==> src/rtl/mem_access_unit_pkg.sv <==
// ---------------------------------------------------------------------------
// mem_access_unit_pkg
// Shared definitions for the load/store unit: access-size encodings, the
// request record, the control state enum, and the little-endian lane helpers
// used for sub-word loads (extract + extend) and sub-word stores (merge).
// ---------------------------------------------------------------------------
package mem_access_unit_pkg;

   localparam logic [1:0] SIZE_BYTE = 2'b00;
   localparam logic [1:0] SIZE_HALF = 2'b01;
   localparam logic [1:0] SIZE_WORD = 2'b10;

   typedef struct packed {
      logic        write;
      logic [1:0]  size;
      logic        sgn;
      logic [31:0] addr;
      logic [31:0] data;
   } req_t;

   typedef enum logic [2:0] {
      ST_IDLE,
      ST_SETUP,
      ST_TRIGGER,
      ST_WAIT_LO,
      ST_WAIT_HI,
      ST_MERGE,
      ST_RESP
   } state_e;

   // Size 11 is reserved and always faults; halves need an even address,
   // words a 4-byte aligned one.
   function automatic logic is_misaligned(input logic [1:0] size, input logic [1:0] lane);
      logic bad;
      case (size)
         SIZE_BYTE: bad = 1'b0;
         SIZE_HALF: bad = lane[0];
         SIZE_WORD: bad = (lane != 2'b00);
         default:   bad = 1'b1;
      endcase
      return bad;
   endfunction

   // Pull the addressed byte/half out of a RAM word and extend it.
   function automatic logic [31:0] lane_extract(input logic [31:0] word, input logic [1:0] size,
                                                input logic [1:0] lane, input logic sign_ext);
      logic [7:0]  b;
      logic [15:0] h;
      logic [31:0] r;
      case (lane)
         2'd0:    b = word[7:0];
         2'd1:    b = word[15:8];
         2'd2:    b = word[23:16];
         default: b = word[31:24];
      endcase
      h = lane[1] ? word[31:16] : word[15:0];
      case (size)
         SIZE_BYTE: r = {{24{sign_ext & b[7]}}, b};
         SIZE_HALF: r = {{16{sign_ext & h[15]}}, h};
         default:   r = word;
      endcase
      return r;
   endfunction

   // Insert the right-justified store data into the addressed lane of the
   // word read back from RAM; the other lanes are preserved.
   function automatic logic [31:0] lane_merge(input logic [31:0] word, input logic [31:0] data,
                                              input logic [1:0] size, input logic [1:0] lane);
      logic [31:0] r;
      r = word;
      case (size)
         SIZE_BYTE: begin
            case (lane)
               2'd0:    r[7:0]   = data[7:0];
               2'd1:    r[15:8]  = data[7:0];
               2'd2:    r[23:16] = data[7:0];
               default: r[31:24] = data[7:0];
            endcase
         end
         SIZE_HALF: begin
            if (lane[1]) r[31:16] = data[15:0];
            else         r[15:0]  = data[15:0];
         end
         default: r = data;
      endcase
      return r;
   endfunction

endpackage

==> src/rtl/mem_access_unit_ready_sync.sv <==
// ---------------------------------------------------------------------------
// mem_access_unit_ready_sync
// STAGES-deep flop chain bringing the RAM's asynchronous ready level into
// the clock domain. Resets to 1, the RAM's idle (ready) level.
//   clk, rst_n : clock, asynchronous active-low reset
//   async_in   : raw ready level from the RAM
//   sync_out   : synchronised ready (STAGES >= 2)
// ---------------------------------------------------------------------------
module mem_access_unit_ready_sync #(
   parameter int STAGES = 2
) (
   input  logic clk,
   input  logic rst_n,
   input  logic async_in,
   output logic sync_out
);

   logic [STAGES-1:0] sync_q;
   logic [STAGES-1:0] sync_d;

   always_comb begin
      sync_d = {sync_q[STAGES-2:0], async_in};
   end

   // NOTE: state flops use non-blocking assignments so every flop samples
   // the pre-edge value of its neighbour, giving a true shift chain.
   always_ff @(posedge clk or negedge rst_n) begin
      if (!rst_n) sync_q <= '1;
      else        sync_q <= sync_d;
   end

   assign sync_out = sync_q[STAGES-1];

endmodule

==> src/rtl/mem_access_unit.sv <==
// ---------------------------------------------------------------------------
// mem_access_unit
// Load/store stage in front of a word-wide RAM with a toggle-trigger /
// ready-level handshake. Handles byte/half loads (zero/sign extend) and
// byte/half stores by read-modify-write, one request at a time.
//   clkIn, resetNIn            : clock, asynchronous active-low reset
//   req*  (Valid/Ready/Write/Size/Signed/Addr/Data) : request from execute
//   resp* (Valid/Ready/Data/Fault/Timeout)          : one response per request
//   mem*  (Addr/Data/Rw/Trigger out, Data/Ready in) : RAM interface
// ---------------------------------------------------------------------------
module mem_access_unit
   import mem_access_unit_pkg::*;
#(
   parameter int TIMEOUT_CYCLES = 255,
   parameter int SYNC_STAGES    = 2
) (
   input  logic        clkIn,
   input  logic        resetNIn,
   input  logic        reqValidIn,
   output logic        reqReadyOut,
   input  logic        reqWriteIn,
   input  logic [1:0]  reqSizeIn,
   input  logic        reqSignedIn,
   input  logic [31:0] reqAddrIn,
   input  logic [31:0] reqDataIn,
   output logic        respValidOut,
   input  logic        respReadyIn,
   output logic [31:0] respDataOut,
   output logic        respFaultOut,
   output logic        respTimeoutOut,
   output logic [31:0] memAddrOut,
   output logic [31:0] memDataOut,
   output logic        memRwOut,
   output logic        memTriggerOut,
   input  logic [31:0] memDataIn,
   input  logic        memReadyIn
);

   localparam int                CNT_W    = $clog2(TIMEOUT_CYCLES + 1);
   localparam logic [CNT_W-1:0]  CNT_LAST = CNT_W'(TIMEOUT_CYCLES - 1);

   logic ready_sync;

   mem_access_unit_ready_sync #(.STAGES(SYNC_STAGES)) u_ready_sync (
      .clk      (clkIn),
      .rst_n    (resetNIn),
      .async_in (memReadyIn),
      .sync_out (ready_sync)
   );

   state_e             state_q,        state_d;
   req_t               req_q,          req_d;
   logic               req_ready_q,    req_ready_d;
   logic               write_pass_q,   write_pass_d;
   logic [31:0]        word_q,         word_d;
   logic [CNT_W-1:0]   cnt_q,          cnt_d;
   logic               resp_valid_q,   resp_valid_d;
   logic [31:0]        resp_data_q,    resp_data_d;
   logic               resp_fault_q,   resp_fault_d;
   logic               resp_timeout_q, resp_timeout_d;
   logic [29:0]        mem_addr_q,     mem_addr_d;
   logic [31:0]        mem_data_q,     mem_data_d;
   logic               mem_rw_q,       mem_rw_d;
   logic               mem_trigger_q,  mem_trigger_d;

   logic sub_word_store;
   assign sub_word_store = req_q.write && (req_q.size != SIZE_WORD);

   // NOTE: every signal assigned below gets a hold-value default first, so no
   // path through the case leaves one unassigned and no latch is inferred.
   always_comb begin
      state_d        = state_q;
      req_d          = req_q;
      req_ready_d    = req_ready_q;
      write_pass_d   = write_pass_q;
      word_d         = word_q;
      cnt_d          = cnt_q;
      resp_valid_d   = resp_valid_q;
      resp_data_d    = resp_data_q;
      resp_fault_d   = resp_fault_q;
      resp_timeout_d = resp_timeout_q;
      mem_addr_d     = mem_addr_q;
      mem_data_d     = mem_data_q;
      mem_rw_d       = mem_rw_q;
      mem_trigger_d  = mem_trigger_q;

      case (state_q)
         ST_IDLE: begin
            if (reqValidIn && req_ready_q) begin
               req_d          = '{write: reqWriteIn, size: reqSizeIn, sgn: reqSignedIn,
                                  addr: reqAddrIn, data: reqDataIn};
               req_ready_d    = 1'b0;
               write_pass_d   = 1'b0;
               resp_data_d    = '0;
               resp_timeout_d = 1'b0;
               if (is_misaligned(reqSizeIn, reqAddrIn[1:0])) begin
                  // Fault skips the RAM entirely.
                  resp_fault_d = 1'b1;
                  resp_valid_d = 1'b1;
                  state_d      = ST_RESP;
               end else begin
                  resp_fault_d = 1'b0;
                  state_d      = ST_SETUP;
               end
            end
         end
         ST_SETUP: begin
            // Address/data/rw settle a full cycle before the trigger edge.
            // On the write pass of a sub-word store, MERGE already set data/rw.
            mem_addr_d = req_q.addr[31:2];
            if (!write_pass_q) begin
               mem_data_d = req_q.data;
               mem_rw_d   = req_q.write && (req_q.size == SIZE_WORD);
            end
            state_d = ST_TRIGGER;
         end
         ST_TRIGGER: begin
            mem_trigger_d = ~mem_trigger_q;
            cnt_d         = '0;
            state_d       = ST_WAIT_LO;
         end
         ST_WAIT_LO, ST_WAIT_HI: begin
            if (ready_sync == (state_q == ST_WAIT_HI)) begin
               cnt_d = '0;
               if (state_q == ST_WAIT_LO) begin
                  state_d = ST_WAIT_HI;
               end else if (!req_q.write) begin
                  resp_data_d  = lane_extract(memDataIn, req_q.size, req_q.addr[1:0], req_q.sgn);
                  resp_valid_d = 1'b1;
                  state_d      = ST_RESP;
               end else if (sub_word_store && !write_pass_q) begin
                  word_d  = memDataIn;
                  state_d = ST_MERGE;
               end else begin
                  resp_valid_d = 1'b1;
                  state_d      = ST_RESP;
               end
            end else if (cnt_q == CNT_LAST) begin
               // Abort without re-toggling: the trigger keeps its parity so it
               // still matches the RAM once the RAM finishes on its own.
               resp_timeout_d = 1'b1;
               resp_data_d    = '0;
               resp_valid_d   = 1'b1;
               state_d        = ST_RESP;
            end else begin
               cnt_d = cnt_q + CNT_W'(1);
            end
         end
         ST_MERGE: begin
            mem_data_d   = lane_merge(word_q, req_q.data, req_q.size, req_q.addr[1:0]);
            mem_rw_d     = 1'b1;
            write_pass_d = 1'b1;
            state_d      = ST_SETUP;
         end
         ST_RESP: begin
            if (respReadyIn) begin
               resp_valid_d = 1'b0;
               req_ready_d  = 1'b1;
               state_d      = ST_IDLE;
            end
         end
         default: state_d = ST_IDLE;
      endcase
   end

   always_ff @(posedge clkIn or negedge resetNIn) begin
      if (!resetNIn) begin
         state_q        <= ST_IDLE;
         req_q          <= '0;
         req_ready_q    <= 1'b1;
         write_pass_q   <= 1'b0;
         word_q         <= '0;
         cnt_q          <= '0;
         resp_valid_q   <= 1'b0;
         resp_data_q    <= '0;
         resp_fault_q   <= 1'b0;
         resp_timeout_q <= 1'b0;
         mem_addr_q     <= '0;
         mem_data_q     <= '0;
         mem_rw_q       <= 1'b0;
         mem_trigger_q  <= 1'b0;
      end else begin
         state_q        <= state_d;
         req_q          <= req_d;
         req_ready_q    <= req_ready_d;
         write_pass_q   <= write_pass_d;
         word_q         <= word_d;
         cnt_q          <= cnt_d;
         resp_valid_q   <= resp_valid_d;
         resp_data_q    <= resp_data_d;
         resp_fault_q   <= resp_fault_d;
         resp_timeout_q <= resp_timeout_d;
         mem_addr_q     <= mem_addr_d;
         mem_data_q     <= mem_data_d;
         mem_rw_q       <= mem_rw_d;
         mem_trigger_q  <= mem_trigger_d;
      end
   end

   assign reqReadyOut    = req_ready_q;
   assign respValidOut   = resp_valid_q;
   assign respDataOut    = resp_data_q;
   assign respFaultOut   = resp_fault_q;
   assign respTimeoutOut = resp_timeout_q;
   assign memAddrOut     = {2'b00, mem_addr_q};
   assign memDataOut     = mem_data_q;
   assign memRwOut       = mem_rw_q;
   assign memTriggerOut  = mem_trigger_q;

endmodule

==> config.mk <==
export PLATFORM = ihp-sg13g2
export DESIGN_NAME = mem_access_unit
export DESIGN_NICKNAME = d
export VERILOG_FILES = /design/src/rtl/mem_access_unit_pkg.sv /design/src/rtl/mem_access_unit_ready_sync.sv /design/src/rtl/mem_access_unit.sv
export SDC_FILE = /design/constraint.sdc
export NUM_CORES = 1
export LEC_CHECK = 0
export BUFFER_PORTS_ARGS = -buffer_cell sg13g2_buf_1
export CAP_MARGIN = 20
export CORE_MARGIN = 18
export CORE_UTILIZATION = 55
export DETAILED_ROUTE_END_ITERATION = 8
export GPL_TIMING_DRIVEN = 0
export HOLD_SLACK_MARGIN = 0.06
export PLACE_DENSITY = 0.81
export SYNTH_ARGS = -nofsm -noshare
export SYNTH_HDL_FRONTEND = slang
export SYNTH_SLANG_ARGS = --single-unit
==> constraint.sdc <==
create_clock -name clkIn -period 1.4 [get_ports clkIn]
set_clock_uncertainty 0.05 [all_clocks]
set_input_delay 0.28 -clock clkIn [delete_from_list [all_inputs] [get_ports clkIn]]
set_output_delay 0.28 -clock clkIn [all_outputs]
set_load 0.01 [all_outputs]
# Word level (Yosys, flattened, before mapping)
# Index checks and enable logic that the tools add are counted.
# totals
ff_bits,214
in_bits,105
output_inout_bits,102
elab_cells,133
# op_classes
addsub,1
eq_ne,26
muxes,55
bitwise_logic,4
n_reduce_logical,28
# op_table
op,n
$pmux 32 s2,4
$mux 32,6
$mux 8,10
$mux 16,3
$pmux 8 s3,1
$pmux 3 s6,1
$pmux 8 s2,1
$mux 1,15
$mux 3,5
$ne 2x2->1 const B,7
$ne 3x3->1 const B,4
$reduce_bool 2->1,6
$reduce_and 5->1,2
$eq 3x3->1 const B,3
$add 8x1->8 const B,1
$eq 8x8->1 const B,1
$pmux 1 s2,4
$reduce_and 2->1,4
$reduce_and 7->1,1
$eq 2x1->1 const B,3
$eq 2x2->1 const B,3
$eq 3x2->1 const B,2
$logic_not 2->1,3
$mux 2,3
other kinds (14),21

# Logic depth before layout (Yosys ltp)
# Gate-level depths: netlist of the first run.
# depth
depth_word,12
ltp_mapped,9
mapped_depth_nobuf,5

# Cells and area by module
# A second synthesis of the first run with hierarchy kept.
# hier_totals
hier_cells,902
hier_area_um2,18432.3
# by_module_without_submodules
module,n_inst,cells_each,area_each_um2,seq_area_each_um2
mem_access_unit,1,898,18319.8,10385.6
mem_access_unit_ready_sync,1,4,112.5,98.0

# Worst setup path after synthesis of the first run
# Ideal clock, no wire load.
# synth_path
path_type,register to register
from,reg cnt_q[1]
to,reg resp_data_q[16] (netlist: respDataOut[16])
setup_ps,119
arrival_time_ps,1111
required_time_ps,1231
path_slack_ps,120
path_stages_with_launch,10
n_path_buf,4
synth_period_minus_slack_ps,1280
cell_sequence,dfrbpq_1 -> buf_8 -> nand4_1 -> buf_4 -> nor3_2 -> nor2_2 -> or3_1 -> buf_8 -> buf_16 -> a21o_1
# synth_between
elab_chain_cells,3
# synth_lines
element,line,rtl
start: declaration,mem_access_unit.sv:56,"logic [CNT_W-1:0] cnt_q, cnt_d;"
start signal: assignment,mem_access_unit.sv:188,cnt_q <= cnt_d;
$eq 8x8->1,mem_access_unit.sv:138,end else if (cnt_q == CNT_LAST) begin
$ne 3x3->1 (no source line),--,
$reduce_and 5->1 (no source line),--,
end signal: assignment,mem_access_unit.sv:190,resp_data_q <= resp_data_d;
end: declaration,mem_access_unit.sv:58,"logic [31:0] resp_data_q, resp_data_d;"
# Every way passes these cells.
# A chain may end at the register's enable or synchronous reset.

# Final worst setup path of the first run
# layout_path
from,reg state_q[1]
to,reg mem_data_q[15] (netlist: memDataOut[15])
# layout_between
elab_chain_cells,3
word_cells_on_any_way,6
cone_classes,3 x eq/ne; 1 x mux; 2 x reduce/logical
# layout_lines
element,line,rtl
start: declaration,mem_access_unit.sv:51,"state_e state_q, state_d;"
start signal: assignment,mem_access_unit.sv:183,state_q <= state_d;
$eq 3x1->1 or $eq 3x3->1 (tied branches),mem_access_unit.sv:87,case (state_q)
$ne 2x2->1 (no source line) or $reduce_bool 2->1 (tied branches),--,
$reduce_and 2->1 (no source line),--,
end signal: assignment,mem_access_unit.sv:194,mem_data_q <= mem_data_d;
end: declaration,mem_access_unit.sv:62,"logic [31:0] mem_data_q, mem_data_d;"
# Parallel ways exist; a longest one is shown, timed or not.

==> results of run 1 <==
==> area by class of cell <==
class	count	area, µm²	share of cell area, %
buffer	64	775	3.46
clock buffer	33	1390	6.20
clock inverter	1	7.26	0.0324
inverter	15	81.6	0.365
multi-input combinational	551	6740	30.1
sequential	214	10500	46.9
tie	2	14.5	0.0649
timing repair buffer	326	2870	12.8
==> timing repair <==
action	CTS	global route
setup buffers	21	15
resized for setup	103	46
pin swaps	12	15
endpoints found under the hold margin	1	0
hold buffers	1	0
endpoints found under the setup margin	183	143
==> metal layers <==
layer   track usage, %  vias to the layer above  share of wire [%]
Metal1               -                     3928                  -
Metal3            18.5                      297                 46
Metal2            28.2                     3902                 50
Metal5               0                        -                  0
Metal4           0.586                        0                4.8
==> report_power, final <==
group / switching (mW) / total, mW / internal, mW
logic: 3.22 / 6.50 / 3.28
clock network: 1.72 / 4.88 / 3.15
registers: 1.03 / 12.7 / 11.7
==> synthesized netlist by cell type, types with 4 or more instances <==
| cell type | n |
|---|---|
| dfrbpq_1 | 214 |
| buf_4 | 4 |
| buf_1 | 35 |
| inv_1 | 15 |
| a21o_1 | 58 |
| a22oi_1 | 61 |
| nand2_1 | 41 |
| nand2b_1 | 16 |
| nor4_1 | 10 |
| buf_2 | 27 |
| nand4_1 | 4 |
| mux2_1 | 146 |
| or3_1 | 4 |
| a21oi_1 | 59 |
| o21ai_1 | 39 |
| nor2b_1 | 18 |
| nor3_1 | 8 |
| nor2_1 | 43 |
| nand3_1 | 6 |
| or2_1 | 17 |
==> cell usage in the layout (no fill, tap or decap), types with 16 or more instances in the layout <==
master	n
o21ai_1	39
nand2_1	40
buf_1	302
buf_16	34
mux2_1	146
a21o_1	58
dfrbpq_1	204
a21oi_1	56
buf_4	20
buf_8	27
nor2b_1	16
nor2_1	39
buf_2	39
a22oi_1	61
or2_1	17
==> cells by family after synthesis <==
family                    after synthesis  synth area share, %
DFF                                   214                 58.4
AOI/OAI and AO/OA                     220                 13.0
and+or+nand+nor                       184                 9.04
buffers and inverters                  87                 4.71
other                                   1               0.0404
muxes                                 146                 14.8
xor gates and xnor gates                1               0.0809
==> sequential cells by signal, summed over array words and instances, names as in the netlist, 2 cells and up <==
name                 count
memDataOut              32
cnt_q                    8
respDataOut             32
u_ready_sync.sync_q      2
req_q                   68
word_q                  32
state_q                  3
mem_addr_q              30
==> worst reg2reg max path: cells and delay by family, from the launching register on <==
kind / cells / stage delay, ns
buffers and inverters: 5 / 0.62
AO/OA/AOI/OAI: 3 / 0.30
AND/OR/NAND/NOR: 1 / 0.11
flip-flops: 1 / 0.19
==> worst max path at each step <==
stage                            from         endpoint  slack, ns  cells past startpoint
2_1_floorplan                cnt_q[1]  respDataOut[16]       0.12                      9
3_3_place_gp                 resetNIn        req_q[26]      -4.11                      1
3_5_place_dp               reqValidIn        req_q[27]      -0.59                      8
4_1_cts        u_ready_sync.sync_q[1]  respDataOut[20]     0.0002                     12
5_1_grt                    state_q[1]   memDataOut[15]      -0.03                      9
6_report                   state_q[1]   memDataOut[15]     -0.004                      9
==> results.sh, run 1 <==
export IMPL_numCtsBuffers=32
export IMPL_wl_mm=42.6
export IMPL_peakVddDrop_v=0.0131
export IMPL_critical_path_top_delay_family="buffers and inverters"
export IMPL_synth_warning_count=1
export IMPL_ys_seq_area_share_pct=58.4
export IMPL_critPathLaunchType="flip-flop"
export IMPL_io_pins=207
export IMPL_grt_overflow=0
export IMPL_dominantRegCellSynth="dfrbpq_1"
export IMPL_nFillCells=1320
export IMPL_crit_chain="buf_8 > buf_16 > nor2b_1 > o21ai_1 > buf_2 > buf_1 > buf_2 > a22oi_1 > o21ai_1"
export IMPL_worstHoldEndpoint="req_q[63]"
export IMPL_hold_ws_ns=0.116
export IMPL_ys_top_cells_by_area="dfrbpq_1, mux2_1, a21o_1, a22oi_1, a21oi_1"
export IMPL_design_area_um2=22400
export IMPL_place_inst=1144
export IMPL_final_nets=1311
export IMPL_r2r_end="memDataOut[15]"
export IMPL_ant_nets=0
export IMPL_worst_path_max_fanout=8
export IMPL_setup_slack_ns=-0.00387
export IMPL_start_util_pct=56.1
export IMPL_rsz0062_at_grt="yes"
export IMPL_drv_cap=0
export IMPL_r2r_cells=9
export IMPL_synth_cells=853
export IMPL_vias=8127
export IMPL_die_y_um=217
export IMPL_drt_metal2_wl_mm=21.1
export IMPL_post_route_util_pct=70.0
export IMPL_place_ws_ns=-0.594
export IMPL_synthesis_area_um2=18000
export IMPL_synthToLayoutAreaGrowth_pct=24.6
export IMPL_io_buffers=204
export IMPL_hpwl_mm=32.9
export IMPL_clock_tree_root_cell="buf_8"
export IMPL_final_max_slew_viol_count=0
export IMPL_r2r_start="state_q[1]"
export IMPL_diodes=0
export IMPL_drc=0
export IMPL_crit_path_top_delay_cell="dfrbpq_2"
export IMPL_dr_pass1_iters=5
export IMPL_ys_ff_latch=214
export IMPL_crit_buf_inv=5
export IMPL_cp_arrival_ns=1.52
export IMPL_period_share_pct=100
export IMPL_grt_util_all_layers_pct=11.5
export IMPL_status="finished with violations"
export IMPL_clk_pin_slew_ns=0.03
export IMPL_stdcell_count=1206
export IMPL_routed_wl_metal4_mm=2.06
export IMPL_drv_fanout=0
export IMPL_power_density_nw_per_um2=1080
export IMPL_vias_per_cell=6.74
export IMPL_fmax_mhz=712
export IMPL_clk_path_buf_depth=3
export IMPL_power_mw=24.1
export IMPL_worst_pin_slew_ns=0.319
export IMPL_critPathRequiredTime_ns=1.52
export IMPL_yosys_area_top_type_share_pct=58.4
export IMPL_rows=47
export IMPL_routabilityCongestion=0.550
export IMPL_worstHoldStart="reqAddrIn[31]"
export IMPL_die_x_um=217
export IMPL_finalSetupViolations=1
export IMPL_rrSetupSlack_ns=-0.004
export IMPL_wl_per_cell_um=35.3
export IMPL_drtIter0Drc=530
export IMPL_synth_top_area_cell="dfrbpq_1"
export IMPL_min_period_ns=1.40
export IMPL_crit_path_end_kind="flip-flop"
export IMPL_htreeDepth=2
export IMPL_maxSlewHeadroom_pct=87.3
export IMPL_hold_path_depth=2
export IMPL_critPathMaxStageDelay_ns=0.19
export IMPL_crit_type="flip-flop to flip-flop"
export IMPL_syn_avg_cell_area_um2=21.0
export IMPL_clock_sinks=214
export IMPL_p_leak_nw=789
export IMPL_place_area_um2=20100
export IMPL_timing_setup_tns_ns=-0.00387
export IMPL_grt_antenna_before_repair=0
export IMPL_grt_pass1_vias=8267
export IMPL_grt_pass1_wl_mm=62.1
export IMPL_drive_gt1_share_pct=12.9
export IMPL_die_area_um2=47000
export IMPL_hold_viol_final=0
export IMPL_violations="setup timing"
export IMPL_tap_cell_count=0
export IMPL_synth_distinct_cells=34
export IMPL_coreArea_um2=32000
export IMPL_cts_tree="done"
export IMPL_clkLatencyLatePin_ns=0.30
export IMPL_grt_max_degree=9
export IMPL_hp_class="input pin to flip-flop"
export IMPL_wl_metal3_mm=19.4
(Power assumes the default switching activity.)
==> run 2, diff against run 1 <==
- CORE_MARGIN: 18 -> 25
==> run 2 against run 1 <==
The run now ends clean; non-clock buffer count increased by 7; total power increased by 1.2%; combinational power increased by 4.6%; global-route usage decreased by 1.0 points; cell count increased by 0.58%; die area increased by 13%; largest cell class unchanged; highest routed layer is now Metal5.
==> results.sh, run 2 (synthesized netlist as in run 1, its figures left out) <==
export IMPL_status="finished clean"
export IMPL_crit_top_cell="buf_8"
export IMPL_peakVddDrop_v=0.0223
export IMPL_wl_per_cell_um=36.6
export IMPL_place_inst=1144
export IMPL_drive_gt1_share_pct=13.8
export IMPL_final_cell_mix="buf_1, dfrbpq_1, mux2_1, a22oi_1, a21o_1"
export IMPL_cts_tree="done"
export IMPL_io_buffers=204
export IMPL_vias_per_cell=6.57
export IMPL_final_nets=1318
export IMPL_worstSetupEndpoint="memDataOut[28]"
export IMPL_grt_util_all_layers_pct=10.5
export IMPL_critPathMaxStageDelay_ns=0.20
export IMPL_crit_buf_inv=5
export IMPL_hpwl_mm=34.4
export IMPL_clk_path_buf_depth=3
export IMPL_grt_antenna_before_repair=0
export IMPL_worst_path_stages=9
export IMPL_grt_overflow=0
export IMPL_worst_path_max_fanout=8
export IMPL_r2r_cells=9
export IMPL_crit_chain="buf_2 > buf_8 > nand3b_1 > buf_2 > buf_8 > nand2b_1 > buf_8 > nor4_2 > nand2b_1"
export IMPL_coreArea_um2=32000
export IMPL_hp_class="input pin to flip-flop"
export IMPL_crit_type="flip-flop to flip-flop"
export IMPL_die_y_um=231
export IMPL_grt_pass1_vias=8500
export IMPL_p_leak_nw=777
export IMPL_rrSetupSlack_ns=0.0004
export IMPL_cp_arrival_ns=1.53
export IMPL_ff_latch_area_um2=10500
export IMPL_dr_pass1_iters=5
export IMPL_min_period_ns=1.40
export IMPL_tap_cell_count=0
export IMPL_power_density_nw_per_um2=1080
export IMPL_start_util_pct=56.1
export IMPL_final_max_slew_viol_count=0
export IMPL_drv_fanout=0
export IMPL_place_ws_ns=-0.569
export IMPL_clk_pin_slew_ns=0.03
export IMPL_die_x_um=231
export IMPL_ant_nets=0
export IMPL_clock_tree_root_cell="buf_8"
export IMPL_io_pins=207
export IMPL_maxSlewHeadroom_pct=88.0
export IMPL_drc=0
export IMPL_vias=7967
export IMPL_multi_input_area_um2=6760
export IMPL_final_common_cell="buf_1"
export IMPL_drtIter0Drc=542
export IMPL_critPathLaunch="state_q[1]"
export IMPL_hold_viol_final=0
export IMPL_clkLatencyLatePin_ns=0.30
export IMPL_stdcell_count=1213
export IMPL_drv_cap=0
export IMPL_critical_path_top_delay_family="simple AND/OR/NAND/NOR gates"
export IMPL_setup_slack_ns=0.000423
export IMPL_grt_max_degree=9
export IMPL_worst_pin_slew_ns=0.300
export IMPL_rsz0062_at_grt="yes"
export IMPL_htreeDepth=2
export IMPL_r2r_end="memDataOut[28]"
export IMPL_period_share_pct=100
export IMPL_diodes=0
export IMPL_crit_path_end_kind="flip-flop"
export IMPL_numCtsBuffers=32
export IMPL_power_mw=24.4
export IMPL_critPathRequiredTime_ns=1.53
export IMPL_largest_register_ffs=68
export IMPL_nFillCells=1337
export IMPL_rows=47
export IMPL_finalSetupViolations=0
export IMPL_critPathLaunchType="flip-flop"
export IMPL_synthToLayoutAreaGrowth_pct=25.9
export IMPL_clock_sinks=214
export IMPL_top_register="req_q"
export IMPL_fmax_mhz=715
export IMPL_grt_pass1_wl_mm=64.8
export IMPL_die_area_um2=53200
export IMPL_r2r_start="state_q[1]"
export IMPL_wl_mm=44.4
export IMPL_crit_path_top_delay_cell="nor4_2"
export IMPL_routabilityCongestion=0.554
export IMPL_hold_path_depth=3
-- run 2: cell types whose count changed in the layout (fill, tap and decap cells not counted), sizes merged --
| cell | before | now |
|---|---|---|
| buf | 422 | 429 |
-- run 2: metal layers --
metal	vias up	global-route usage, %	wire [µm]
Metal5	-	0	24
Metal4	4	0.580	2140
Metal3	281	17.5	20300
Metal2	3738	24.9	22000
Metal1	3944	-	-
-- run 2: what timing repair did --
action                                 4_1_cts  5_1_grt
resized for setup                          104       61
pin swaps                                   13       41
hold buffers                                 1        0
endpoints found under the hold margin        1        0
setup buffers                               25       14
setup endpoints to repair                  191      153
-- run 2: worst register-to-register path, stage delays in order, from the launching register on --
cell      delay, ns
dfrbpq_1       0.18
buf_2          0.09
buf_8          0.09
nand3b_1       0.14
buf_2          0.13
buf_8          0.08
nand2b_1       0.10
buf_8          0.11
nor4_2         0.20
nand2b_1       0.11
-- run 2: final cells by class --
cell class | count | area share, %
Sequential cell | 214 | 46.4
Multi-Input combinational cell | 551 | 29.9
Timing Repair Buffer | 329 | 13.5
Clock buffer | 33 | 6.14
Buffer | 68 | 3.51
Inverter | 15 | 0.361
Tie cell | 2 | 0.0642
Clock inverter | 1 | 0.0321
-- run 2: worst min path at each step --
stage	start	endpoint	slack, ns
2_1_floorplan	u_ready_sync.sync_q[0]	u_ready_sync.sync_q[1]	0.13
3_3_place_gp	u_ready_sync.sync_q[0]	u_ready_sync.sync_q[1]	0.13
3_5_place_dp	u_ready_sync.sync_q[0]	u_ready_sync.sync_q[1]	0.14
4_1_cts	reqWriteIn	req_q[67]	0.07
5_1_grt	reqDataIn[13]	req_q[13]	0.09
6_report	reqWriteIn	req_q[67]	0.12
-- run 2: power by group --
part           switching [mW]  total, mW  internal (mW)
registers                1.03       12.7           11.7
clock network            1.72       4.87           3.15
logic                    3.32       6.80           3.48
total                    6.06       24.4           18.3
-- run 2: stage by stage --
stage / area (µm²) / hold slack, ns / setup TNS [ns] / utilization, %
2_1_floorplan: 18000 / 0.134 / 0 / -
3_3_place_gp: 19400 / 0.135 / -869.66 / 60.8
3_5_place_dp: 20100 / 0.136 / -65.57 / 62.8
4_1_cts: 22100 / 0.0746 / 0 / 69.3
5_1_grt: 22600 / 0.0914 / -0.613 / 70.7
6_report: 22600 / 0.119 / 0 / 70.7
